===== config.mk =====
export PLATFORM = ihp-sg13g2
export DESIGN_NAME = grey_digit_gen_flat
export DESIGN_NICKNAME = d
export VERILOG_FILES = /design/src/rtl/grey_digit_gen_if.sv /design/src/rtl/grey_digit_gen.sv /design/src/flat_wrapper.sv
export SDC_FILE = /design/constraint.sdc
export NUM_CORES = 1
export LEC_CHECK = 0
export ABC_CLOCK_PERIOD_IN_PS = 2100
export BUFFER_PORTS_ARGS = -buffer_cell sg13g2_buf_2
export CAP_MARGIN = 20
export CORE_MARGIN = 17
export CORE_UTILIZATION = 30
export DETAILED_ROUTE_END_ITERATION = 8
export HOLD_SLACK_MARGIN = 0.08
export PLACE_DENSITY = 0.45
export SYNTH_ARGS = -nofsm -noshare
export SYNTH_HDL_FRONTEND = slang
export SYNTH_SLANG_ARGS = --single-unit
export TNS_END_PERCENT = 5

===== constraint.sdc =====
create_clock -name i_clk -period 2.1 [get_ports i_clk]
set_input_delay 0.105 -clock i_clk [delete_from_list [all_inputs] [get_ports i_clk]]
set_output_delay 0.105 -clock i_clk [all_outputs]
set_load 0.01 [all_outputs]

===== src/rtl/grey_digit_gen_if.sv =====
// Control and code bus of the ring-grey digit generator.
// master drives run/dir/load/digit and receives the code and strobes;
// slave is the generator side.
interface grey_digit_gen_if;
    logic       i_run;
    logic       i_dir;
    logic       i_load;
    logic [3:0] i_digit;
    logic [4:0] o_grey;
    logic [3:0] o_digit;
    logic       o_step;
    logic       o_carry;

    modport master (
        output i_run,
        output i_dir,
        output i_load,
        output i_digit,
        input  o_grey,
        input  o_digit,
        input  o_step,
        input  o_carry
    );

    modport slave (
        input  i_run,
        input  i_dir,
        input  i_load,
        input  i_digit,
        output o_grey,
        output o_digit,
        output o_step,
        output o_carry
    );
endinterface


===== src/rtl/grey_digit_gen.sv =====
// Ring-grey digit generator: prescaled up/down decimal counter that drives the
// registered 5-bit ring-grey code of the current digit plus step/carry strobes.
// Optional feature macro GREY_DP_EN: every wrap passes through the
// decimal-point code (10101, digit value 10) for one full step period.
module grey_digit_gen #(
    parameter int P_DIV   = 1000000,
    parameter int P_DIV_W = 20
) (
    input  logic              i_clk,
    input  logic              i_rst,
    grey_digit_gen_if.slave   bus_io
);

    localparam logic [P_DIV_W-1:0] DIV_LAST = P_DIV_W'(P_DIV - 1);
    localparam logic [3:0]         DP_DIGIT = 4'd10;
    localparam logic [4:0]         GREY_RST = 5'b10001;

`ifdef GREY_DP_EN
    localparam logic [3:0] WRAP_UP   = DP_DIGIT;
    localparam logic [3:0] WRAP_DOWN = DP_DIGIT;
`else
    localparam logic [3:0] WRAP_UP   = 4'd0;
    localparam logic [3:0] WRAP_DOWN = 4'd9;
`endif

    // Ring-grey code of a state; digit value 10 is the decimal-point code.
    function automatic logic [4:0] grey_of(input logic [3:0] d);
        logic [4:0] g;
        case (d)
            4'd0:    g = 5'b10001;
            4'd1:    g = 5'b00001;
            4'd2:    g = 5'b00011;
            4'd3:    g = 5'b00010;
            4'd4:    g = 5'b00110;
            4'd5:    g = 5'b00100;
            4'd6:    g = 5'b01100;
            4'd7:    g = 5'b01000;
            4'd8:    g = 5'b11000;
            4'd9:    g = 5'b10000;
`ifdef GREY_DP_EN
            4'd10:   g = 5'b10101;
`endif
            default: g = GREY_RST;
        endcase
        return g;
    endfunction

    logic [P_DIV_W-1:0] presc_q, presc_d;
    logic [3:0]         digit_q, digit_d;
    logic [4:0]         grey_q,  grey_d;
    logic               step_q,  step_d;
    logic               carry_q, carry_d;

    logic               step_cycle;
    logic               load_ok;

    // Next state: a valid load wins over a step; a step advances the digit
    // in the direction sampled in the step cycle and flags wraps.
    always_comb begin
        step_cycle = bus_io.i_run && (presc_q == DIV_LAST);
        load_ok    = bus_io.i_load && (bus_io.i_digit <= 4'd9);
        presc_d    = presc_q;
        digit_d    = digit_q;
        step_d     = 1'b0;
        carry_d    = 1'b0;

        if (load_ok) begin
            digit_d = bus_io.i_digit;
            presc_d = '0;
        end else if (step_cycle) begin
            presc_d = '0;
            step_d  = 1'b1;
            if (!bus_io.i_dir) begin
                if (digit_q == 4'd9) begin
                    digit_d = WRAP_UP;
                    carry_d = 1'b1;
                end else begin
                    digit_d = digit_q + 4'd1;
                end
            end else begin
                if (digit_q == 4'd0) begin
                    digit_d = WRAP_DOWN;
                    carry_d = 1'b1;
                end else begin
                    digit_d = digit_q - 4'd1;
                end
            end
`ifdef GREY_DP_EN
            // Leaving the decimal point is an ordinary step, never a carry.
            if (digit_q == DP_DIGIT) begin
                digit_d = bus_io.i_dir ? 4'd9 : 4'd0;
                carry_d = 1'b0;
            end
`endif
        end else if (bus_io.i_run) begin
            presc_d = presc_q + 1'b1;
        end

        grey_d = grey_of(digit_d);
    end

    // State and output registers; code and digit always update together.
    always_ff @(posedge i_clk) begin
        if (i_rst) begin
            presc_q <= '0;
            digit_q <= 4'd0;
            grey_q  <= GREY_RST;
            step_q  <= 1'b0;
            carry_q <= 1'b0;
        end else begin
            presc_q <= presc_d;
            digit_q <= digit_d;
            grey_q  <= grey_d;
            step_q  <= step_d;
            carry_q <= carry_d;
        end
    end

    assign bus_io.o_grey  = grey_q;
    assign bus_io.o_digit = digit_q;
    assign bus_io.o_step  = step_q;
    assign bus_io.o_carry = carry_q;

endmodule

===== src/flat_wrapper.sv =====
// flat-port wrapper written by rule: the top's interface ports become plain ports
module grey_digit_gen_flat 
#(
    parameter int P_DIV   = 1000000,
    parameter int P_DIV_W = 20
)
  (i_clk, i_rst, bus_io_i_run, bus_io_i_dir, bus_io_i_load, bus_io_i_digit, bus_io_o_grey, bus_io_o_digit, bus_io_o_step, bus_io_o_carry);
  grey_digit_gen_if bus_io_i ();
  input  logic i_clk;
  input  logic i_rst;
  input wire logic [$bits(bus_io_i.i_run)-1:0] bus_io_i_run;
  input wire logic [$bits(bus_io_i.i_dir)-1:0] bus_io_i_dir;
  input wire logic [$bits(bus_io_i.i_load)-1:0] bus_io_i_load;
  input wire logic [$bits(bus_io_i.i_digit)-1:0] bus_io_i_digit;
  output wire logic [$bits(bus_io_i.o_grey)-1:0] bus_io_o_grey;
  output wire logic [$bits(bus_io_i.o_digit)-1:0] bus_io_o_digit;
  output wire logic [$bits(bus_io_i.o_step)-1:0] bus_io_o_step;
  output wire logic [$bits(bus_io_i.o_carry)-1:0] bus_io_o_carry;
  assign bus_io_i.i_run = bus_io_i_run;
  assign bus_io_i.i_dir = bus_io_i_dir;
  assign bus_io_i.i_load = bus_io_i_load;
  assign bus_io_i.i_digit = bus_io_i_digit;
  assign bus_io_o_grey = bus_io_i.o_grey;
  assign bus_io_o_digit = bus_io_i.o_digit;
  assign bus_io_o_step = bus_io_i.o_step;
  assign bus_io_o_carry = bus_io_i.o_carry;
  grey_digit_gen #(.P_DIV(P_DIV), .P_DIV_W(P_DIV_W)) u_core (.i_clk(i_clk), .i_rst(i_rst), .bus_io(bus_io_i));
endmodule

### Word level (Yosys, flattened, before mapping)

Memories as Yosys holds them, arrays and structs flattened. A register that Yosys moved wholly into a read port is not among the register bits.
Index checks and enable logic that the tools add are counted.

* register bits after elaboration: 26
* bits of input ports: 9
* memories: 1
* output and inout bits: 11
* bits in read-only memories: 80
* word-level logic and storage cells: 27

Memories
* (name not given): depth 16, bits a word 5, read ports 1, clocked after Yosys merged registers in 1, wr ports 0, line grey_digit_gen.sv:29 `case (d)`

* bitwise logic cells: 1
* reductions and logical operators: 6
* add/sub/neg operators: 3
* multiplexer cells: 9
* order comparisons: 1
* eq/ne operators: 2

Operators with widths (number)
* $add A20 B1 Y20 const B: 1
* $eq A20 B20 Y1 const B: 1
* $mux W4: 5
* $reduce_or A3 Y1: 2
* $add A4 B1 Y4 const B: 1
* $eq A4 B4 Y1 const B: 1
* $le A4 B4 Y1 const B: 1
* $logic_not A4 Y1: 1
* $mux W1: 4
* $sub A4 B1 Y4 const B: 1
* $logic_and A1 B1 Y1: 2
* $reduce_or A2 Y1: 1
* $not A1 Y1: 1

### Depth between registers and ports, before layout

Gate-level depths: netlist (run 1).

* depth after elaboration: 5
* gate-level depth with buffers: 9
* gate-level depth less buffers: 7

### Worst setup path after synthesis (run 1)

No wires, ideal clock.

* path type: register to register
* start point: register u_core.presc_q[0]
* end point: register u_core.presc_q[19]
* clock period less this slack: 1.417 ns
* arrival time: 1.297 ns
* path buffers: 2
* setup time: 0.120 ns
* data required time: 1.980 ns
* path slack: 0.683 ns
* stages on the path, launching flop included: 10
* cells stage by stage: dfrbpq_1 > and4_1 > buf_8 > nand3_1 > nor3_2 > and3_1 > buf_8 > nand4_1 > xor2_1 > nor2_2

* longest elaborated chain between the ends: 3
* elaborated cells between the ends (all ways): 4
* classes of those cells: 1 x add/sub; 1 x eq/ne; 2 x reduce/logical

RTL lines
* start, declared: line grey_digit_gen.sv:48 `logic [P_DIV_W-1:0] presc_q, presc_d;`
* start signal, assigned: line grey_digit_gen.sv:111 `presc_q <= presc_d;`
* parallel branches: the longest is 3 deep, another holds $add A20 B1 Y20

Parallel ways; which one is timed is not known.
A chain may end at the register's enable or synchronous reset.

### Worst setup path in the final report (run 1)

* start point: register u_core.presc_q[0]
* end point: register u_core.grey_q[0], in the netlist u_core.bus_io.o_grey[0]

* longest elaborated chain between the ends: 4

RTL lines
* $eq A20 B20 Y1: line grey_digit_gen.sv:60 `step_cycle = bus_io.i_run && (presc_q == DIV_LAST);`
* $logic_and A1 B1 Y1: line grey_digit_gen.sv:60
* $mux W4: line grey_digit_gen.sv:70 `end else if (step_cycle) begin`
* $mux W4: line grey_digit_gen.sv:67 `if (load_ok) begin`
* end, declared: line grey_digit_gen.sv:50 `logic [4:0] grey_q, grey_d;`

No other way between the ends.

==> results.yml, run 1 <==
routing:
  drtPass1Iterations: 4
  metal3_length_mm: 2.30
  dr_total_vias: 1313
  drc: 0
  finalWirelength_mm: 4.84
  vias_per_cell: 5.36
  wirelength_metal2_mm: 2.53
  wl_per_cell_um: 19.8
  metal4_length_um: 7
  ant_nets: 0
  drt_iter0_markers: 63
global_route:
  grt_first_pass_wirelength_mm: 8.06
  first_global_vias: 1347
  grt_max_degree: 9
  grt_usage: 0.0406
  gr-total-overflow: 0
  antenna_found_initial: 0
clocking:
  cts_resized: 0
  cts_root_buf: "buf_4"
  cts.htree.levels: 3
  numCtsBuffers: 9
  clkTransAtPathRegs_ns: 0.04
  numClockSinks: 31
  max-clock-path-buffers: 2
  cts_tree: "built"
  postCtsSetupBuffers: 0
  clock_latency_ns: 0.22
sta:
  hold_violations: 0
  fin_crit_sh: 0.785
  tightestPinTransition_ns: 0.298
  rsz0062_at_grt: "no"
  fmax_mhz: 606
  setup_tns_ns: 0
  relSlewSlack: 0.881
  drv_fanout: 0
  fin_worst_skew_ns: 0.00260
  drv_slew: 0
  setup_viol: 0
  min_period_ns: 1.65
logic_synthesis:
  synth.most_common_cell: "nor2_1"
  ys.flop_type: "dfrbpq_1"
  synth_seq_cells: 31
  synth.cell_area_mm2: 0.00309
  avgSynthCellArea_um2: 16.8
  seq_area_frac_synth: 0.492
  synth.area.top_cells: "dfrbpq_1, nor2_1, xnor2_1"
  synth_area_leader_cell: "dfrbpq_1"
  yosys.area.top_type_share: 0.492
  syn_inst: 184
  ys_types: 31
  yosys_warnings: 1
  ys_top_cells_by_count: "nor2_1, dfrbpq_1, xnor2_1"
power_and_ir_drop:
  p_per_area_mw_per_mm2: 329
  cellLeakagePower_nw: 402
  p_clk_frac: 0.250
  peakVddDrop_mv: 1.61
  power_frac_seq: 0.688
  switching_share: 0.157
  combPwrFrac: 0.062
  p_int_mw: 0.999
  p_sw_mw: 0.187
worst_setup_path:
  critical_path.slowest_cell: "and4_1"
  worst-path-buf-inv: 1
  start_kind: "flip-flop"
  cp.depth: 8
  rr_endpoint: "u_core.bus_io.o_grey[0]"
  required_ns: 2.21
  criticalPathCategory: "reg2reg"
  cp_max_fo: 8
  r2r_start: "u_core.presc_q[0]"
  crit_path_cell_trace: "and4_1 > nand2_1 > or3_1 > and3_1 > a221oi_1 > buf_1 > a21o_1 > a21o_1"
  critPathMaxStageDelay_ns: 0.24
  path_common_cell: "a21o_1"
  endpoint_kind: "flip-flop"
  cp-endpoint: "u_core.bus_io.o_grey[0]"
  critPathLaunch: "u_core.presc_q[0]"
  cp_top_family: "simple AND/OR/NAND/NOR gates"
  worst-r2r-setup-slack_ns: 0.45
  reg2reg_depth: 8
  critical_path_arrival_ns: 1.76
cells_and_area:
  fin_nets: 255
  fin_cells: 245
  finish.instance_area_mm2: 0.00360
  finish.utilization: 0.364
  syn2layout_area_growth_pct: 16.7
  n_antenna_cell: 0
  drive_above_1_share: 0.131
placement:
  dp_hpwl_mm: 3.81
  io_buffers: 19
  place_congestion: 0.446
  place_area_mm2: 0.00345
  dpl.cell_count: 234
run_status:
  status: "complete, no violations"
die:
  fp.dieH_um: 135
  rows: 26
  die_area_mm2: 0.0183
  die_w_um: 135
  start_util: 0.312
  nWellTaps: 0
  ios: 20
  coreArea_mm2: 0.00991
worst_hold_path:
  hp-class: "in2reg"
run:
  drv_cap: 0
cells by family after synthesis:
kind of cell,count (synthesis),share of synthesized area
AOI/OAI and AO/OA,18,0.0658
muxes,3,0.0176
buffers and inverters,9,0.0294
other,1,0.00235
and+or+nand+nor,102,0.299
xor gates and xnor gates,20,0.0940
DFF,31,0.492
cell usage in the layout, fill, tap and decap left out:
master         count
nor2_1            32
dfrbpq_1          31
tiehi             31
buf_2             19
xnor2_1           11
nand2_1           10
nor2b_1           10
and2_1             9
xor2_1             9
buf_4              9
nand3_1            8
nand4_1            7
inv_1              6
nor3_1             5
a221oi_1           5
a21oi_1            5
and3_1             5
buf_1              5
or2_1              4
nand2b_1           4
o21ai_1            3
a22oi_1            3
mux2_1             3
and4_1             2
a21o_1             2
and3_2             1
or3_1              1
nor4_2             1
nor3_2             1
nor2_2             1
nand3b_1           1
dlygate4sd3_1      1
worst reg2reg max path, stage by stage (launching register included):
cell	delay (ns)
dfrbpq_1	0.21
and4_1	0.24
nand2_1	0.15
or3_1	0.24
and3_1	0.11
a221oi_1	0.14
buf_1	0.20
a21o_1	0.14
a21o_1	0.10
sequential cells by signal, summed over array words and instances (netlist names):
register,flops
u_core.presc_q,20
u_core.bus_io.o_grey,5
u_core.bus_io.o_digit,4
u_core.bus_io.o_carry,1
u_core.bus_io.o_step,1
power groups by stage:
stage | clock network [mW] | registers (mW) | logic [mW]
final | 0.296 | 0.816 | 0.0741
after floorplan | 0 | 0.826 | 0.0442
after global placement | 0 | 0.824 | 0.0740
after detailed placement | 0 | 0.824 | 0.0732
after global routing | 0.335 | 0.816 | 0.0842
after CTS | 0.309 | 0.815 | 0.0747
per-stage QoR:
step | hold WS [ns] | power, mW | worst slack [ns]
floorplan | 0.161 | 0.870 | 0.683
global placement | 0.284 | 0.898 | 0.465
detailed placement | 0.291 | 0.898 | 0.456
CTS | 0.0801 | 1.20 | 0.439
global route | 0.0807 | 1.24 | 0.291
finish | 0.0932 | 1.19 | 0.451
routing by layer:
metal   track usage  up-vias  share of wire
Metal2       0.0973      565           0.52
Metal3       0.0683        2           0.48
Metal1            -      746              -
Metal4            0        0         0.0014
Metal5            0        -              0
worst min-delay path by stage:
stage,start,end,cells after the start
after global routing,bus_io_i_run,u_core.presc_q[0],3
after CTS,bus_io_i_run,u_core.presc_q[0],3
after global placement,i_rst,u_core.bus_io.o_digit[2],2
after floorplan,i_rst,u_core.bus_io.o_digit[0],1
final,bus_io_i_run,u_core.presc_q[0],3
after detailed placement,i_rst,u_core.bus_io.o_digit[1],2
layout make-up:
| cell class | instances | area (um^2) |
|---|---|---|
| clock buffers | 9 | 131 |
| clock inverters | 1 | 5.44 |
| fillers | 659 | 6300 |
| inverters | 5 | 27.2 |
| multi-input cells | 143 | 1470 |
| flip-flops and latches | 31 | 1520 |
| tie cells | 31 | 225 |
| repair buffers | 25 | 225 |
timing repair:
action,4_1_cts,5_1_grt
hold buffers,1,0
endpoints found under the hold margin,4,0
setup endpoints to repair,0,0
(Power assumes the default switching activity.)
==> run 2: changes to the inputs <==
Settings changed: ABC_AREA from default to 1, ABC_CLOCK_PERIOD_IN_PS 2100 to 1400, PLACE_DENSITY 0.45 to 0.46.
Clock period 2.1 ns to 1.4 ns, I/O delays scaled along.
==> results.yml, run 2 <==
logic_synthesis:
  seq_area_frac_synth: 0.470
  ys.flop_type: "dfrbpq_1"
  yosys_warnings: 1
  synth.area.top_cells: "dfrbpq_1, nor2_1, nand2_1"
  synth.most_common_cell: "nor2_1"
  syn_inst: 240
  avgSynthCellArea_um2: 13.5
  yosys.area.top_type_share: 0.470
  ys_top_cells_by_count: "nor2_1, nand2_1, dfrbpq_1"
  ys_types: 25
  synth_area_leader_cell: "dfrbpq_1"
  synth.cell_area_mm2: 0.00323
  synth_seq_cells: 31
worst_setup_path:
  required_ns: 1.51
  cp_max_fo: 6
  criticalPathCategory: "in2reg"
  crit_path_cell_trace: "dlygate4sd3_1 > buf_8 > nand2_2 > inv_4 > nand3_1 > buf_4 > nor2_2 > nand2_2 > nor2_2 > and2_2 > nand2_2 > nor2b_2 > nand2_2 > nand2_2 > nor2_2"
  cp_top_family: "simple AND/OR/NAND/NOR gates"
  critPathMaxStageDelay_ns: 0.37
  path_common_cell: "nand2_2"
  critical_path.slowest_cell: "dlygate4sd3_1"
  start_kind: "input pin"
  endpoint_kind: "flip-flop"
  worst-path-buf-inv: 4
  critical_path_arrival_ns: 1.44
sta:
  hold_violations: 0
  drv_fanout: 0
  setup_tns_ns: 0
  fmax_mhz: 753
  min_period_ns: 1.33
  tightestPinTransition_ns: 0.175
  drv_slew: 0
  fin_worst_skew_ns: 0.00392
  fin_crit_sh: 0.949
  relSlewSlack: 0.930
  hold-worst-slack_ns: 0.130
  setup_viol: 0
  rsz0062_at_grt: "yes"
clocking:
  clkTransAtPathRegs_ns: 0.04
  cts_tree: "built"
  max-clock-path-buffers: 2
  cts_root_buf: "buf_4"
  cts.htree.levels: 3
  clock_latency_ns: 0.22
  numCtsBuffers: 9
  numClockSinks: 31
routing:
  wl_per_cell_um: 17.6
  vias_per_cell: 4.92
  dr_total_vias: 1534
  drc: 0
  ant_nets: 0
  drtPass1Iterations: 4
  drt_iter0_markers: 86
  finalWirelength_mm: 5.50
power_and_ir_drop:
  peakVddDrop_mv: 3.50
  power.total_mw: 1.80
  cellLeakagePower_nw: 393
  p_per_area_mw_per_mm2: 458
cells_and_area:
  multi_input_area_mm2: 0.00153
  regMostFlops: "u_core.presc_q"
  finish.utilization: 0.387
  drive_above_1_share: 0.218
  seq_area_mm2: 0.00153
  fin_nets: 322
  syn2layout_area_growth_pct: 21.6
  num-fill-cells: 690
  mostFrequentLayoutCells: "nand2_1, nor2_1, tiehi"
  n_antenna_cell: 0
  layout_commonest_cell: "nand2_1"
  largest_register_ffs: 20
die:
  start_util: 0.318
  rows: 26
  die_area_mm2: 0.0190
  die_w_um: 138
  nWellTaps: 0
  coreArea_mm2: 0.0101
  fp.dieH_um: 138
  ios: 20
placement:
  dp_hpwl_mm: 4.31
  io_buffers: 19
  place_congestion: 0.449
run_status:
  status: "complete, no violations"
global_route:
  antenna_found_initial: 0
  grt_first_pass_wirelength_mm: 9.13
  first_global_vias: 1580
  grt_max_degree: 9
  grt_usage: 0.0438
  gr-total-overflow: 0
run:
  drv_cap: 0
worst_hold_path:
  hp-class: "in2reg"
run 2: changes by cell type after synthesis, sizes merged, moves of 4 or more:
cell and change:
nor2b -4, nand2 +45, xnor2 -9, nand3 +8, and2 -7, nand4 -4, a221oi -4, or2 -4
nor3 +12, and3 -4, nor2 +24, inv +27, xor2 -9
run 2: final timing paths:
path	start	to	slack [ns]	cells after the start
setup / recovery	bus_io_i_run	u_core.presc_q[12]	0.07	15
hold / removal	bus_io_i_dir	u_core.bus_io.o_carry	0.13	3
setup reg to reg	u_core.presc_q[19]	u_core.bus_io.o_grey[1]	0.10	12
hold reg to reg	u_core.presc_q[3]	u_core.presc_q[3]	0.32	2
run 2: cell type report:
| class | instances | share of cell area |
|---|---|---|
| clock inverters | 1 | 0.00139 |
| tie cells | 31 | 0.0573 |
| flip-flops and latches | 31 | 0.388 |
| inverters | 32 | 0.0467 |
| repair buffers | 33 | 0.0822 |
| clock buffers | 9 | 0.0333 |
| multi-input cells | 175 | 0.391 |
run 2: where the power goes:
| part | internal [mW] | total (mW) | switching [mW] |
|---|---|---|---|
| clock network | 0.236 | 0.446 | 0.209 |
| registers | 1.22 | 1.23 | 0.00791 |
| logic | 0.0523 | 0.129 | 0.0762 |
| total | 1.51 | 1.80 | 0.293 |
run 2: cell families (layout without fill, tap and decap cells):
logic type      Yosys count  count (layout)  share of synthesized area
simple gates            164             164                      0.430
buf+inv                  33              75                     0.0590
flops                    31              31                      0.470
compound gates            9               9                     0.0298
xor+xnor                  2               2                    0.00899
other cells               1              31                    0.00225
run 2: timing repair:
item	in CTS	in global routing
hold buffers	3	0
hold endpoints to repair	5	0
setup buffers	0	5
pin swaps	0	7
gates resized for setup	1	11
endpoints found under the setup margin	1	10
gates cloned	0	0
run 2: worst register-to-register path: cells and delay by family (launching register included):
kind | cells | stage delay (ns)
AND/OR/NAND/NOR | 11 | 0.89
flip-flops | 1 | 0.22
buffers and inverters | 1 | 0.06
run 2: stage by stage:
| stage | setup slack (ns) | instance area, um^2 | cells |
|---|---|---|---|
| global route | -0.0322 | 3930 | 312 |
| finish | 0.0717 | 3930 | 312 |
| floorplan | 0.262 | 3450 | 270 |
| CTS | 0.0312 | 3840 | 307 |
| global placement | 0.00912 | 3650 | 294 |
| detailed placement | 0.0153 | 3650 | 294 |
run 2: metal layers:
metal   vias to the layer above  wire length (um)  track usage
Metal3                        8              2430       0.0699
Metal1                      889                 -            -
Metal5                        -                 0            0
Metal2                      637              3040        0.110
Metal4                        0                34            0
==> run 3: changes to the inputs <==
Settings changed: REMOVE_ABC_BUFFERS from default to 1.
==> results.yml, run 3 (synthesis gave the netlist of run 2 again) <==
run_status:
  status: "complete, no violations"
sta:
  drv_slew: 0
  tightestPinTransition_ns: 0.159
  setup_viol: 0
  rsz0062_at_grt: "no"
  fmax_mhz: 795
  drv_fanout: 0
  fin_crit_sh: 0.899
  fin_ws_ns: 0.142
  hold_violations: 0
  fin_worst_skew_ns: 0.00677
  min_period_ns: 1.26
  setup_tns_ns: 0
  relSlewSlack: 0.937
clocking:
  numClockSinks: 31
  clkTransAtPathRegs_ns: 0.04
  clock_latency_ns: 0.23
  max-clock-path-buffers: 2
  cts.htree.levels: 3
  cts_root_buf: "buf_4"
  numCtsBuffers: 9
  cts_tree: "built"
routing:
  metal3_length_mm: 2.52
  wl_per_cell_um: 17.6
  dr_total_vias: 1548
  drtPass1Iterations: 4
  wirelength_metal2_mm: 2.89
  ant_nets: 0
  finalWirelength_mm: 5.49
  drt_iter0_markers: 52
  drc: 0
  vias_per_cell: 4.96
  maxUsedRoutingLayer: "Metal4"
  metal4_length_um: 74
power_and_ir_drop:
  p_per_area_mw_per_mm2: 464
  p_int_mw: 1.51
  switching_share: 0.170
  p_clk_frac: 0.254
  peakVddDrop_mv: 3.94
  p_sw_mw: 0.309
  combPwrFrac: 0.071
  cellLeakagePower_nw: 394
  power_frac_seq: 0.676
die:
  die_area_mm2: 0.0190
  nWellTaps: 0
  start_util: 0.318
  coreArea_mm2: 0.0101
  rows: 26
  fp.dieH_um: 138
  ios: 20
  die_w_um: 138
worst_setup_path:
  r2r_start: "u_core.presc_q[1]"
  criticalPathCategory: "reg2reg"
  required_ns: 1.51
  crit_path_cell_trace: "nand2_2 > nor2_2 > nand4_1 > nor2_2 > nand2_1 > nand3_1 > nand2_2 > nor2_2 > nand3_1 > nand2_1"
  cp_max_fo: 4
  critPathMaxStageDelay_ns: 0.21
  critical_path.slowest_cell: "dfrbpq_1"
  critical_path_arrival_ns: 1.37
  endpoint_kind: "flip-flop"
  path_common_cell: "nor2_2"
  start_kind: "flip-flop"
  critPathLaunch: "u_core.presc_q[1]"
cells_and_area:
  regMostFlops: "u_core.presc_q"
  fin_nets: 322
  multi_input_area_mm2: 0.00154
  layout_commonest_cell: "nor2_1"
  syn2layout_area_growth_pct: 21.1
  drive_above_1_share: 0.218
  seq_area_mm2: 0.00152
  largest_register_ffs: 20
  n_antenna_cell: 0
  mostFrequentLayoutCells: "nor2_1, nand2_1, tiehi"
  num-fill-cells: 693
placement:
  place_congestion: 0.459
  io_buffers: 19
  dp_slack_ns: 0.0746
  dp_hpwl_mm: 4.24
worst_hold_path:
  hold_path_startpoint: "bus_io_i_dir"
  hp-class: "in2reg"
global_route:
  first_global_vias: 1612
  grt_usage: 0.0425
  gr-total-overflow: 0
  grt_first_pass_wirelength_mm: 8.91
  antenna_found_initial: 0
  grt_max_degree: 9
run:
  drv_cap: 0
-- run 3: cell types whose count changed in the layout (fill, tap and decap cells not counted), sizes merged --
cell         delta
dlygate4sd2     +1
dlygate4sd3     -1
-- run 3: final cells by class --
type	instances	area share
multi-input cells	175	0.394
flip-flops and latches	31	0.390
repair buffers	33	0.0770
tie cells	31	0.0575
inverters	32	0.0468
clock buffers	9	0.0334
clock inverters	1	0.00139
-- run 3: power groups by stage --
stage / registers [mW] / clock network, mW / logic [mW]
6_report: 1.23 / 0.460 / 0.128
3_5_place_dp: 1.24 / 0 / 0.119
3_3_place_gp: 1.24 / 0 / 0.121
2_1_floorplan: 1.24 / 0 / 0.0712
5_1_grt: 1.23 / 0.514 / 0.146
4_1_cts: 1.22 / 0.482 / 0.125
-- run 3: worst paths after layout --
check | to | slack (ns) | cells past startpoint
max | u_core.bus_io.o_grey[3] | 0.14 | 10
min | u_core.bus_io.o_carry | 0.11 | 3
min reg2reg | u_core.presc_q[16] | 0.32 | 2
max reg2reg | u_core.bus_io.o_grey[3] | 0.14 | 10
-- run 3: routing by layer --
layer | GRT usage | vias to the layer above
Metal4 | 0 | 0
Metal3 | 0.0738 | 13
Metal5 | 0 | -
Metal2 | 0.0991 | 643
Metal1 | - | 892
-- run 3: metrics by stage --
| step | cells | hold WS [ns] | utilization | area (um^2) | power, mW |
|---|---|---|---|---|---|
| after floorplan | 269 | 0.123 | - | 3440 | 1.31 |
| after global placement | 294 | 0.247 | 0.360 | 3660 | 1.36 |
| after detailed placement | 294 | 0.239 | 0.360 | 3660 | 1.36 |
| after CTS | 307 | 0.106 | 0.379 | 3840 | 1.83 |
| after global routing | 312 | 0.110 | 0.386 | 3910 | 1.89 |
| final | 312 | 0.112 | 0.386 | 3910 | 1.81 |
-- run 3: worst max-delay path, delay by kind of cell, from the launching register on --
kind / cells / cell delay (ns)
AND/OR/NAND/NOR: 10 / 0.92
flip-flops: 1 / 0.21
-- run 3: what timing repair did --
action | 4_1_cts | 5_1_grt
setup endpoints to repair | 0 | 8
hold buffers | 3 | 0
setup buffers | 0 | 5
endpoints found under the hold margin | 5 | 0
resized for setup | 0 | 12
